## config.mk

```make
export PLATFORM = asap7
export DESIGN_NAME = spi_master_gen
export DESIGN_NICKNAME = d
export VERILOG_FILES = /design/src/rtl/spi_pkg.sv /design/src/rtl/spi_clkgen.sv /design/src/rtl/spi_master_gen.sv
export SDC_FILE = /design/constraint.sdc
export NUM_CORES = 1
export LEC_CHECK = 0
export ABC_AREA = 1
export BUFFER_PORTS_ARGS = -buffer_cell BUFx3_ASAP7_75t_R
export CORE_MARGIN = 1.2
export CORE_UTILIZATION = 31
export CORNER = BC
export DETAILED_ROUTE_END_ITERATION = 16
export SLEW_MARGIN = 20
export SYNTH_ARGS = -nofsm -noshare
export SYNTH_HDL_FRONTEND = slang
export SYNTH_SLANG_ARGS = --single-unit
export TNS_END_PERCENT = 1
```

## constraint.sdc

```tcl
# times in ps, capacitances in fF
create_clock -name clk -period 280 [get_ports clk]
set_input_delay 56 -clock clk [delete_from_list [all_inputs] [get_ports clk]]
set_output_delay 56 -clock clk [all_outputs]
set_load 0.5 [all_outputs]
```

## src/rtl/spi_pkg.sv

```systemverilog
// Shared types and default sizes for the SPI master and its clock generator.
package spi_pkg;

  localparam int DEF_DWIDTH  = 8;
  localparam int DEF_AWIDTH  = 7;
  localparam int DEF_NSLAVES = 4;
  localparam int FRAME_W     = 1 + DEF_AWIDTH + DEF_DWIDTH;

  typedef enum logic [1:0] {
    IDLE  = 2'd0,
    SETUP = 2'd1,
    XFER  = 2'd2,
    HOLD  = 2'd3
  } state_t;

  typedef struct packed {
    logic cpol;
    logic cphase;
  } mode_t;

endpackage

```

## src/rtl/spi_clkgen.sv

```systemverilog
// SCK timing: half-period down-counter plus edge counter.
// lead/trail strobes fire in the clk cycle whose closing edge moves SCK;
// done fires when the post-transfer hold half period expires.
module spi_clkgen
  import spi_pkg::*;
#(
  parameter int DIVW  = 8,
  parameter int NBITS = FRAME_W
) (
  input  logic            clk,
  input  logic            rst,
  input  logic            load_i,
  input  logic            active_i,
  input  logic [DIVW-1:0] div_i,
  output logic            lead_stb_o,
  output logic            trail_stb_o,
  output logic            last_edge_o,
  output logic            done_o
);

  localparam int            EW    = $clog2(2 * NBITS + 1);
  localparam logic [EW-1:0] EDGES = EW'(2 * NBITS);

  logic [DIVW-1:0] div_q, div_d;
  logic [DIVW-1:0] hp_q, hp_d;
  logic [EW-1:0]   ec_q, ec_d;
  logic            tick;
  logic            edge_stb;

  assign tick        = active_i && (hp_q == '0);
  assign edge_stb    = tick && (ec_q != EDGES);
  assign lead_stb_o  = edge_stb && !ec_q[0];
  assign trail_stb_o = edge_stb && ec_q[0];
  assign last_edge_o = edge_stb && (ec_q == EDGES - EW'(1));
  assign done_o      = tick && (ec_q == EDGES);

  // Counter next-state: reload on accept and on every half-period expiry.
  always_comb begin
    div_d = div_q;
    hp_d  = hp_q;
    ec_d  = ec_q;
    if (load_i) begin
      div_d = div_i;
      hp_d  = div_i;
      ec_d  = '0;
    end else if (tick) begin
      hp_d = div_q;
      if (edge_stb) ec_d = ec_q + EW'(1);
    end else if (active_i) begin
      hp_d = hp_q - DIVW'(1);
    end
  end

  // Counter registers.
  always_ff @(posedge clk or posedge rst) begin
    if (rst) begin
      div_q <= '0;
      hp_q  <= '0;
      ec_q  <= '0;
    end else begin
      div_q <= div_d;
      hp_q  <= hp_d;
      ec_q  <= ec_d;
    end
  end

endmodule

```

## src/rtl/spi_master_gen.sv

```systemverilog
// Parametrised SPI master: one {rw, addr, data} frame per accepted command,
// any CPOL/CPHA mode, runtime divider, chip-select decode and read-back.
//
// state | meaning
// IDLE  | ready for a command; sck follows cfg_mode[1], ss_n all ones
// SETUP | chip select asserted, one half period before the first edge
// XFER  | 2N SCK edges, shifting mosi and sampling miso
// HOLD  | one half period after the last edge, then release ss_n
module spi_master_gen
  import spi_pkg::*;
#(
  parameter int  DWIDTH  = DEF_DWIDTH,
  parameter int  AWIDTH  = DEF_AWIDTH,
  parameter int  NSLAVES = DEF_NSLAVES,
  parameter int  DIVW    = 8,
  localparam int SW      = (NSLAVES > 1) ? $clog2(NSLAVES) : 1
) (
  input  logic              clk,
  input  logic              rst,
  input  logic              cmd_valid,
  output logic              cmd_ready,
  input  logic              cmd_rw,
  input  logic [AWIDTH-1:0] cmd_addr,
  input  logic [DWIDTH-1:0] cmd_wdata,
  input  logic [SW-1:0]     cmd_slave,
  input  logic [1:0]        cfg_mode,
  input  logic [DIVW-1:0]   cfg_div,
  output logic              rsp_valid,
  output logic [DWIDTH-1:0] rsp_rdata,
  output logic              rsp_err,
  output logic              busy,
  output logic              sck,
  output logic              mosi,
  input  logic              miso,
  output logic [NSLAVES-1:0] ss_n
);

  localparam int N = 1 + AWIDTH + DWIDTH;

  state_t             state_q, state_d;
  mode_t              mode_q, mode_d;
  logic [N-1:0]       tx_q, tx_d;
  logic [DWIDTH-1:0]  rx_q, rx_d;
  logic               sck_q, sck_d;
  logic               mosi_q, mosi_d;
  logic [NSLAVES-1:0] ss_n_q, ss_n_d;
  logic               rsp_valid_q, rsp_valid_d;
  logic [DWIDTH-1:0]  rsp_rdata_q, rsp_rdata_d;
  logic               rsp_err_q, rsp_err_d;
  logic               err_q, err_d;

  logic               accept;
  logic               lead_stb, trail_stb, last_edge, done;
  logic               drive, sample;
  logic [N-1:0]       frame;
  logic [NSLAVES-1:0] ss_sel;

  assign accept    = cmd_valid && (state_q == IDLE);
  assign cmd_ready = (state_q == IDLE);
  assign busy      = (state_q != IDLE);
  assign rsp_valid = rsp_valid_q;
  assign rsp_rdata = rsp_rdata_q;
  assign rsp_err   = rsp_err_q;
  assign sck       = sck_q;
  assign mosi      = mosi_q;
  assign ss_n      = ss_n_q;

  spi_clkgen #(
    .DIVW  (DIVW),
    .NBITS (N)
  ) u_clkgen (
    .clk         (clk),
    .rst         (rst),
    .load_i      (accept),
    .active_i    (state_q != IDLE),
    .div_i       (cfg_div),
    .lead_stb_o  (lead_stb),
    .trail_stb_o (trail_stb),
    .last_edge_o (last_edge),
    .done_o      (done)
  );

  // State register.
  always_ff @(posedge clk or posedge rst) begin
    if (rst) state_q <= IDLE;
    else     state_q <= state_d;
  end

  // Next-state logic.
  always_comb begin
    state_d = state_q;
    unique case (state_q)
      IDLE:  if (accept)    state_d = SETUP;
      SETUP: if (lead_stb)  state_d = XFER;
      XFER:  if (last_edge) state_d = HOLD;
      HOLD:  if (done)      state_d = IDLE;
      default:              state_d = IDLE;
    endcase
  end

  // Frame assembly and chip-select decode from the live command fields;
  // an out-of-range slave index matches no bit, so nothing is selected.
  always_comb begin
    frame  = {cmd_rw, cmd_addr, (cmd_rw ? {DWIDTH{1'b0}} : cmd_wdata)};
    ss_sel = '1;
    for (int i = 0; i < NSLAVES; i++) ss_sel[i] = (cmd_slave != SW'(i));
  end

  // Output and datapath next-state.
  always_comb begin
    mode_d      = mode_q;
    tx_d        = tx_q;
    rx_d        = rx_q;
    sck_d       = sck_q;
    mosi_d      = mosi_q;
    ss_n_d      = ss_n_q;
    rsp_valid_d = 1'b0;
    rsp_rdata_d = rsp_rdata_q;
    rsp_err_d   = rsp_err_q;
    err_d       = err_q;
    drive       = 1'b0;
    sample      = 1'b0;
    if (state_q == IDLE) begin
      sck_d  = cfg_mode[1];
      mosi_d = 1'b0;
      if (accept) begin
        mode_d = mode_t'(cfg_mode);
        err_d  = (int'(cmd_slave) >= NSLAVES);
        ss_n_d = ss_sel;
        if (cfg_mode[0]) begin
          // CPHA=1 puts the first bit out on the first edge.
          tx_d = frame;
        end else begin
          mosi_d = frame[N-1];
          tx_d   = frame << 1;
        end
      end
    end else begin
      sck_d  = (state_q == XFER) ? sck_q : mode_q.cpol;
      drive  = mode_q.cphase ? lead_stb : (trail_stb && !last_edge);
      sample = mode_q.cphase ? trail_stb : lead_stb;
      if (lead_stb || trail_stb) sck_d = ~sck_q;
      if (drive) begin
        mosi_d = tx_q[N-1];
        tx_d   = tx_q << 1;
      end
      if (sample) rx_d = DWIDTH'({rx_q, miso});
      if (done) begin
        sck_d       = cfg_mode[1];
        mosi_d      = 1'b0;
        ss_n_d      = '1;
        rsp_valid_d = 1'b1;
        rsp_rdata_d = rx_q;
        rsp_err_d   = err_q;
      end
    end
  end

  // Datapath and output registers.
  always_ff @(posedge clk or posedge rst) begin
    if (rst) begin
      mode_q      <= '0;
      tx_q        <= '0;
      rx_q        <= '0;
      sck_q       <= 1'b0;
      mosi_q      <= 1'b0;
      ss_n_q      <= '1;
      rsp_valid_q <= 1'b0;
      rsp_rdata_q <= '0;
      rsp_err_q   <= 1'b0;
      err_q       <= 1'b0;
    end else begin
      mode_q      <= mode_d;
      tx_q        <= tx_d;
      rx_q        <= rx_d;
      sck_q       <= sck_d;
      mosi_q      <= mosi_d;
      ss_n_q      <= ss_n_d;
      rsp_valid_q <= rsp_valid_d;
      rsp_rdata_q <= rsp_rdata_d;
      rsp_err_q   <= rsp_err_d;
      err_q       <= err_d;
    end
  end

endmodule

```

==> results of run 1 <==
## how the worst max path moves through the flow
stage / from / endpoint / slack [ps] / cells past startpoint
floorplan: rst / ss_n[0] / 49 / 1
global placement: state_q[0] / tx_q[2] / 49 / 9
detailed placement: u_clkgen.hp_q[4] / tx_q[2] / 47 / 9
CTS: state_q[1] / cmd_ready / 25 / 3
global route: state_q[1] / cmd_ready / 17 / 3
finish: state_q[1] / cmd_ready / 23 / 3
## power breakdown
part           internal, uW  switching [uW]
clock                   185             122
combinational           349             399
sequential              452             108
## cells in the final DEF (no fill, tap or decap), types with 4 or more instances in the layout
| cell type | instances |
|---|---|
| DFFASRHQNx1 | 65 |
| AND3x1 | 17 |
| BUFx12 | 4 |
| AND2x2 | 9 |
| NAND2x1 | 37 |
| OA21x2 | 16 |
| NAND2x2 | 8 |
| INVx1 | 58 |
| XOR2x2 | 4 |
| NOR2x1 | 37 |
| AOI21x1 | 8 |
| BUFx3 | 53 |
| NOR2x2 | 4 |
| OAI21x1 | 36 |
| BUFx4 | 9 |
| AO21x1 | 57 |
| TIEHIx1 | 65 |
## cells by family after synthesis
logic type,after synthesis
compound gates,128
xor+xnor,6
buf+inv,80
flops,65
other cells,2
simple gates,122
## registers in the layout, summed over array words and instances (netlist names)
signal          flops
u_clkgen.hp_q       8
mode_q              2
u_clkgen.div_q      8
state_q             2
mosi                1
ss_n                4
u_clkgen.ec_q       6
tx_q               16
sck                 1
rx_q                8
rsp_rdata           8
rsp_valid           1
## synthesized netlist by cell type (all sizes together) (2+ instances only)
cell type  instances  share of area (%)
BUF               19                2.9
NAND2             45                7.9
OA211              2               0.42
AND2              11                1.9
XOR2               4                1.2
OA21              16                2.9
AOI211             2               0.63
AOI21              8                1.7
OAI21             36                7.6
NOR2              41                6.9
XNOR2              2               0.58
AND3              17                2.7
NAND3              3                1.3
AO21              57                9.0
OAI22              3               0.79
INV               61                4.9
AO221              3               0.79
DFFASRHQN         65                 44
## final cells by class
type | instances | area [sq um] | share of cell area, %
flip-flops and latches | 65 | 24.6 | 37.1
repair buffers | 55 | 4.93 | 7.42
multi-input cells | 256 | 26.4 | 39.7
inverters | 61 | 2.74 | 4.12
tie cells | 66 | 2.89 | 4.34
clock buffers | 16 | 2.07 | 3.12
well taps | 96 | 2.80 | 4.21
## per-layer routing
metal  share of wire (%)  track usage [%]
M7                     0                0
M6                     0                0
M5                   2.6             1.71
M4                   9.8             2.39
M3                    44             8.89
M2                    43             11.6
## metrics by stage
step	instance area [sq um]	util [%]	total power, uW	setup slack (ps)
after global placement	64.4	37.4	1320	48.6
after global routing	66.5	38.6	1680	16.7
after floorplan	58.2	-	1230	48.9
after CTS	66.5	38.6	1630	24.5
after detailed placement	64.4	37.4	1320	46.8
final	66.5	38.6	1620	22.9
==> results.tsv, run 1 <==
stage	metric	value	unit
clock_network	cts_tree	built	
worst_setup_path	crit_top_cell	BUFx3	
cells_and_area	final_nets	546	
drt	wl_m3	420	um
cells_and_area	fillers	861	
clock_network	cts_resized	0	
worst_setup_path	cp_slowest_cell	DFFASRHQNx1	
clock_network	cts_buffers	9	
timing	slew_headroom	63.5	%
worst_setup_path	critPathRequiredTime	224	ps
grt	grt.overflow.total	0	
timing	fin_crit	257	ps
place	port-buffer-count	48	
timing	min_period_over_period	91.8	%
worst_setup_path	cp-end-kind	primary output	
drt	wl_m2	409	um
worst_setup_path	reg2regPathDepth	9	
worst_setup_path	rr_endpoint	tx_q[3]	
synthesis	netlist_area	55.4	sq um
drt	viasPerCell	5.76	
floorplan	die-area	249	sq um
floorplan	die_w	15.8	um
worst_setup_path	critPathTopFamily	buffers and inverters	
timing	fmax	3890	MHz
synthesis	ys_warn_count	1	
worst_setup_path	arrival	201	ps
place	gp_congestion	0.511	
drt	wl_per_cell	1.54	um
drt	final_antenna_net_count	0	
place	dp_hpwl	711	um
clock_network	cts_hold_buffers	0	
power_and_ir_drop	ir_worst_vdd	4.84	mV
timing	fin_skew	2.84	ps
drt	drt_iter0_drc	76	
cells_and_area	fin_cells	615	
hold_path	hold_depth	2	
flow_run	cap_viol_max_count	0	
clock_network	clk_latency	47	ps
clock_network	cts-root-buf	BUFx4	
worst_setup_path	worst-setup-path-type	reg -> out	
cells_and_area	antenna_cells	0	
clock_network	cts_num_sinks	65	
timing	maxSlewViolCount	0	
drt	dr.pass1.iters	4	
clock_network	postCtsSetupBuffers	0	
grt	grt_max_degree	49	
grt	grt_usage	4.98	%
power_and_ir_drop	p_leak	0.0325	uW
timing	whs	20.5	ps
worst_setup_path	path_buf_inv	2	
timing	finalSetupTns	0	ps
timing	grt_setup_unrepaired	false	
floorplan	core-area	172	sq um
clock_network	h-tree-depth	3	
outcome	status	complete, no violations	
synthesis	avgSynthCellArea	0.138	sq um
worst_setup_path	crit_fanout	28	
synthesis	ys.flop_type	DFFASRHQNx1	
timing	worst_slew_pin_slew	117	ps
clock_network	clockBufferDepth	2	
drt	routed_wl	948	um
power_and_ir_drop	p_per_area	24300	nW/um^2
grt	grt_pass1_wl	1.59	mm
worst_setup_path	max_stage_delay	55	ps
timing	finalHoldViolations	0	
synthesis	synth_compound_area_share	24.1	%
synthesis	synth_cell_types	34	
synthesis	synth_seq_cells	65	
cells_and_area	syn_to_final_growth	19.9	%
drt	vias	3542	
worst_setup_path	cp-start-kind	flop	
hold_path	hp-class	in -> reg	
drt	wl_m4	93	um
drt	drc	0	
synthesis	yosysSeqAreaShare	44.5	%
hold_path	whs_endpoint	rx_q[0]	
worst_setup_path	cp_cell_sequence	AND2x4 -> BUFx3 -> BUFx3	
floorplan	io_pins	50	
synthesis	synth_xor_area_share	1.74	%
floorplan	die_y	15.8	um
synthesis	postSynthCellCount	403	
synthesis	synthSimpleGateAreaFrac	21.8	%
floorplan	initial_core_util	32.2	%
synthesis	async_flop_share	100	%
grt	grt_pass1_vias	3376	
floorplan	row_count	48	
cells_and_area	drive_gt1_share	23.9	%
timing	setup_viol	0	
synthesis	synth_comb_area_leader	compound AO/OA/AOI/OAI gates	
worst_setup_path	worstReg2RegStart	u_clkgen.hp_q[4]	
synthesis	synth-adder-area-share	0	%
worst_setup_path	r2r_slack	38	ps
place	place_inst	599	
hold_path	hp-start	miso	
clock_network	clk_pin_slew	16	ps
Power figures use the tool's default switching activity.
==> run 2, diff against run 1 <==
==> constraint.sdc (replaced) <==
# times in ps, capacitances in fF
create_clock -name clk -period 330 [get_ports clk]
set_input_delay 66 -clock clk [delete_from_list [all_inputs] [get_ports clk]]
set_output_delay 66 -clock clk [all_outputs]
set_load 0.5 [all_outputs]
==> run 2 against run 1 <==
Flip-flop and latch count stayed put. Sequential share of layout area is 0.20 points higher. Sequential power decreased by 15%. Register-to-register slack better by 21 ps. Global-route usage grew 0.11 points. Clock skew about the same. Power is 15% lower. Critical endpoint is now tx_q[2]. Highest routed layer unchanged.
==> results.tsv, run 2 (synthesis results as in run 1) <==
stage	metric	value	unit	change
outcome	status	complete, no violations		
timing	finalSetupTns	0	ps	unchanged
power_and_ir_drop	power	1370	uW	-15%
place	gp_congestion	0.520		+1.7%
cells_and_area	syn_to_final_growth	19.3	%	
floorplan	die-area	249	sq um	unchanged
drt	viasPerCell	5.83		+1.2%
timing	maxSlewViolCount	0		unchanged
cells_and_area	largest_reg_flops	16		unchanged
hold_path	hp-class	in -> reg		
clock_network	clk_latency	46	ps	about the same
timing	setup_viol	0		unchanged
timing	grt_setup_unrepaired	false		
worst_setup_path	reg2regPathDepth	9		unchanged
place	port-buffer-count	48		unchanged
drt	dr.pass1.iters	3		-1
cells_and_area	final_nets	543		-0.55%
worst_setup_path	critPathRequiredTime	369	ps	+145 ps
timing	fin_skew	2.79	ps	-0.0421 ps
cells_and_area	antenna_cells	0		unchanged
cells_and_area	final_cell_mix	DFFASRHQNx1, TIEHIx1, INVx1, AO21x1, BUFx3		
power_and_ir_drop	p_leak	0.0321	uW	-1.4%
clock_network	cts_num_sinks	65		unchanged
cells_and_area	seqCellArea	24.6	sq um	unchanged
hold_path	hold_depth	2		unchanged
clock_network	clockBufferDepth	2		unchanged
floorplan	die_y	15.8	um	unchanged
worst_setup_path	worst-setup-path-type	reg -> reg		
timing	fin_crit	271	ps	
clock_network	cts_tree	built		
cells_and_area	fillers	863		+0.23%
clock_network	postCtsSetupBuffers	0		unchanged
clock_network	cts_resized	0		unchanged
power_and_ir_drop	ir_worst_vdd	3.88	mV	-20%
clock_network	clk_pin_slew	16	ps	about the same
flow_run	cap_viol_max_count	0		unchanged
drt	wl_per_cell	1.59	um	+2.9%
drt	vias	3562		+0.56%
clock_network	cts_hold_buffers	0		unchanged
grt	grt_usage	5.09	%	+0.11 points
worst_setup_path	cp-start-kind	flop		
floorplan	initial_core_util	32.2	%	unchanged
timing	slew_headroom	65.5	%	+2.0 points
grt	grt_max_degree	45		-8.2%
cells_and_area	largest_register	tx_q		
worst_setup_path	crit_fanout	32		+14%
timing	min_period_over_period	82.0	%	
power_and_ir_drop	p_per_area	20700	nW/um^2	-15%
clock_network	cts-root-buf	BUFx4		
worst_setup_path	arrival	310	ps	+109 ps
cells_and_area	multi_input_area	26.4	sq um	unchanged
drt	routed_wl	969	um	+2.2%
floorplan	core-area	172	sq um	unchanged
drt	drt_iter0_drc	143		+88%
worst_setup_path	cp-end-kind	flop		
drt	drc	0		unchanged
cells_and_area	drive_gt1_share	23.3	%	-0.59 points
floorplan	die_w	15.8	um	unchanged
timing	fmax	3690	MHz	
place	dp_hpwl	720	um	+1.3%
grt	grt.overflow.total	0		unchanged
timing	finalHoldViolations	0		unchanged
clock_network	h-tree-depth	3		unchanged
grt	grt_pass1_wl	1.63	mm	+2.6%
floorplan	io_pins	50		unchanged
timing	worst_slew_pin_slew	111	ps	-6.36 ps
floorplan	row_count	48		unchanged
clock_network	cts_buffers	9		unchanged
drt	final_antenna_net_count	0		unchanged
grt	grt_pass1_vias	3503		+3.8%
cells_and_area	fin_util	38.4	%	-0.20 points
## run 2: changes by cell type in the layout (fill, tap and decap cells not counted)
cell and delta:
BUFx6f -2, BUFx3 -1, BUFx8 +1, BUFx2 -2
## run 2: final cells by class
| cell class | instances | share of cell area (%) |
|---|---|---|
| sequential | 65 | 37.3 |
| clock buffer | 15 | 3.18 |
| timing repair buffer | 52 | 6.88 |
| tie | 66 | 4.37 |
| multi-input combinational | 256 | 39.9 |
| inverter | 61 | 4.15 |
| tap | 96 | 4.23 |
## run 2: metrics by stage
step / hold slack, ps / cells / setup WS [ps] / area [sq um]
after floorplan: 36.2 / 467 / 88.9 / 58.2
after global placement: 37.2 / 596 / 65.8 / 64.0
after detailed placement: 37.6 / 596 / 63.2 / 64.0
after CTS: 30.2 / 611 / 60.9 / 66.1
after global routing: 27.7 / 611 / 49.4 / 66.1
final: 31.8 / 611 / 59.3 / 66.1
## run 2: where the power goes
group,switching (uW),total [uW],internal (uW)
combinational,338,630,292
sequential,90.9,474,383
clock,104,267,163
## run 2: final timing paths
check,startpoint,end,slack [ps]
setup / recovery,state_q[0],tx_q[2],59
hold / removal,miso,rx_q[0],32
setup reg to reg,state_q[0],tx_q[2],59
hold reg to reg,u_clkgen.div_q[6],u_clkgen.div_q[6],38
max in group asynchronous,rst,tx_q[5],213
min in group asynchronous,rst,rsp_rdata[7],33
## run 2: layer usage
metal	track usage, %	wire [um]	share of wire, %
M5	1.19	19	2.0
M3	9.41	448	46
M2	11.5	402	41
M4	2.92	98	10
M6	0	0	0
M7	0	0	0
## run 2: critical path: stages (launching register included)
cell and delay, ps:
DFFASRHQNx1 54, AND2x4 22, INVx4 17, NAND3x2 32, NOR2x2 22, NAND2x2 16, OAI21x1 8, BUFx3 45
NAND2x1 23, OAI21x1 10
==> run 3, diff against run 2 <==
==> constraint.sdc (replaced) <==
# times in ps, capacitances in fF
create_clock -name clk -period 260 [get_ports clk]
set_input_delay 52 -clock clk [delete_from_list [all_inputs] [get_ports clk]]
set_output_delay 52 -clock clk [all_outputs]
set_load 0.5 [all_outputs]
==> run 3 against run 2 <==
Combinational power grew 29%. Critical path depth shrank 6. Clock skew is essentially flat. Worst hold slack lost 15 ps. Core utilization grew 0.19 points. Critical endpoint is now cmd_ready. Register-to-register slack lost 49 ps. Power grew 25%. Wire length grew 0.62%. Critical path type is now reg -> out.
==> results.tsv, run 3 (synthesis results as in run 1) <==
stage	metric	value	unit	change
clock_network	h-tree-depth	3		unchanged
timing	slew_headroom	62.0	%	-3.5 points
floorplan	die_y	15.8	um	unchanged
floorplan	row_count	48		unchanged
drt	drc	0		unchanged
timing	min_period_over_period	96.2	%	
floorplan	die_w	15.8	um	unchanged
clock_network	clockBufferDepth	2		unchanged
place	port-buffer-count	48		unchanged
timing	finalSetupTns	0	ps	unchanged
worst_setup_path	crit_fanout	35		+9.4%
clock_network	postCtsSetupBuffers	0		unchanged
hold_path	hp-start	cfg_mode[1]		
grt	gr-usage-m4	2.76	%	-0.16 points
power_and_ir_drop	p_per_area	25900	nW/um^2	+25%
cells_and_area	stdcell_area	66.4	sq um	+0.51%
clock_network	cts_buffers	9		unchanged
worst_setup_path	critPathRequiredTime	208	ps	-161 ps
cells_and_area	largest_reg_flops	16		unchanged
worst_setup_path	r2r_slack	10	ps	-49 ps
grt	grtUsagem3	9.82	%	+0.40 points
floorplan	io_pins	50		unchanged
outcome	status	complete, no violations		
drt	vias	3569		+0.20%
drt	final_antenna_net_count	0		unchanged
worst_setup_path	worst-setup-path-type	reg -> out		
grt	grt_max_degree	36		-20%
cells_and_area	largest_register	tx_q		
timing	setup_viol	0		unchanged
floorplan	die-area	249	sq um	unchanged
floorplan	initial_core_util	32.2	%	unchanged
grt	grt.overflow.total	0		unchanged
grt	grt_usage	5.15	%	+0.060 points
worst_setup_path	crit_path_start	state_q[1]		
drt	wl_per_cell	1.58	um	-0.20%
hold_path	whs_endpoint	sck		
cells_and_area	final_cell_mix	DFFASRHQNx1, TIEHIx1, INVx1, AO21x1, BUFx3		
power_and_ir_drop	p_leak	0.0326	uW	+1.6%
worst_setup_path	cp-end-kind	primary output		
clock_network	cts_resized	0		unchanged
drt	routed_wl	975	um	+0.62%
place	gp_congestion	0.516		-0.75%
grt	grt_pass1_wl	1.64	mm	+0.55%
clock_network	cts_tree	built		
drt	drt_iter0_drc	113		-21%
hold_path	hold_depth	3		+1
cells_and_area	syn_to_final_growth	19.9	%	
drt	dr.pass1.iters	3		unchanged
place	postPlaceCellArea	64.6	sq um	+0.87%
cells_and_area	antenna_cells	0		unchanged
timing	worst_slew_pin_slew	122	ps	+11.2 ps
drt	viasPerCell	5.79		-0.62%
clock_network	cts_hold_buffers	0		unchanged
timing	maxSlewViolCount	0		unchanged
floorplan	core-area	172	sq um	unchanged
clock_network	clk_pin_slew	16	ps	about the same
place	dp_hpwl	737	um	+2.3%
hold_path	hp-class	in -> reg		
timing	fin_crit	250	ps	
grt	top_usage_layer	M2		
clock_network	cts-root-buf	BUFx4		
worst_setup_path	arrival	198	ps	-112 ps
timing	fmax	4000	MHz	
clock_network	cts_num_sinks	65		unchanged
cells_and_area	drive_gt1_share	24.0	%	+0.74 points
timing	grt_setup_unrepaired	false		
worst_setup_path	cp-start-kind	flop		
worst_setup_path	rr_endpoint	tx_q[10]		
grt	gr-usage-m2	11.3	%	-0.18 points
clock_network	clk_latency	47	ps	about the same
grt	grt_pass1_vias	3506		+0.086%
power_and_ir_drop	ir_worst_vdd	4.63	mV	+19%
worst_setup_path	reg2regPathDepth	9		unchanged
flow_run	cap_viol_max_count	0		unchanged
timing	finalHoldViolations	0		unchanged
timing	fin_skew	2.83	ps	+0.0327 ps
cells_and_area	fillers	849		-1.6%
worst_setup_path	worstReg2RegStart	state_q[1]		
cells_and_area	final_nets	548		+0.92%
run 3: where the power goes:
part	leakage, uW	internal [uW]	switching (uW)
logic	0.0240	379	434
clock network	0.00154	175	132
registers	0.00703	487	113
run 3: final cells by class:
cell class | count | area (sq um) | share of cell area, %
tie | 66 | 2.89 | 4.34
inverter | 61 | 2.74 | 4.13
tap | 96 | 2.80 | 4.21
multi-input combinational | 256 | 26.4 | 39.7
clock buffer | 14 | 1.81 | 2.72
timing repair buffer | 57 | 5.10 | 7.68
sequential | 65 | 24.6 | 37.1
clock inverter | 1 | 0.0729 | 0.110
run 3: routing by layer:
layer | wire length (um) | up-vias
M5 | 18 | 0
M2 | 400 | 1960
M6 | 0 | 0
M1 | - | 1456
M4 | 97 | 15
M3 | 458 | 138
M7 | 0 | -
run 3: per-stage QoR:
| step | setup WS, ps | hold WS [ps] | util [%] | std cells | total power (uW) |
|---|---|---|---|---|---|
| CTS | 10.2 | 14.8 | 38.6 | 616 | 1730 |
| detailed placement | 14.3 | 37.5 | 37.5 | 601 | 1430 |
| finish | 10.0 | 16.8 | 38.6 | 616 | 1720 |
| global route | 0.440 | 14.3 | 38.6 | 616 | 1790 |
| global placement | 17.7 | 37.1 | 37.5 | 601 | 1420 |
| floorplan | 32.9 | 36.2 | - | 467 | 1320 |
run 3: critical path, cell delays in order (launching register included):
cell	delay, ps
DFFASRHQNx1	55
AND2x4	25
BUFx3	38
BUFx3	25
run 3: worst max-delay path by stage:
stage	slack (ps)	cells past startpoint	end
6_report	10	3	cmd_ready
3_3_place_gp	18	9	tx_q[12]
4_1_cts	10	9	tx_q[10]
3_5_place_dp	14	9	tx_q[10]
2_1_floorplan	33	1	ss_n[0]
5_1_grt	0.4	9	tx_q[12]
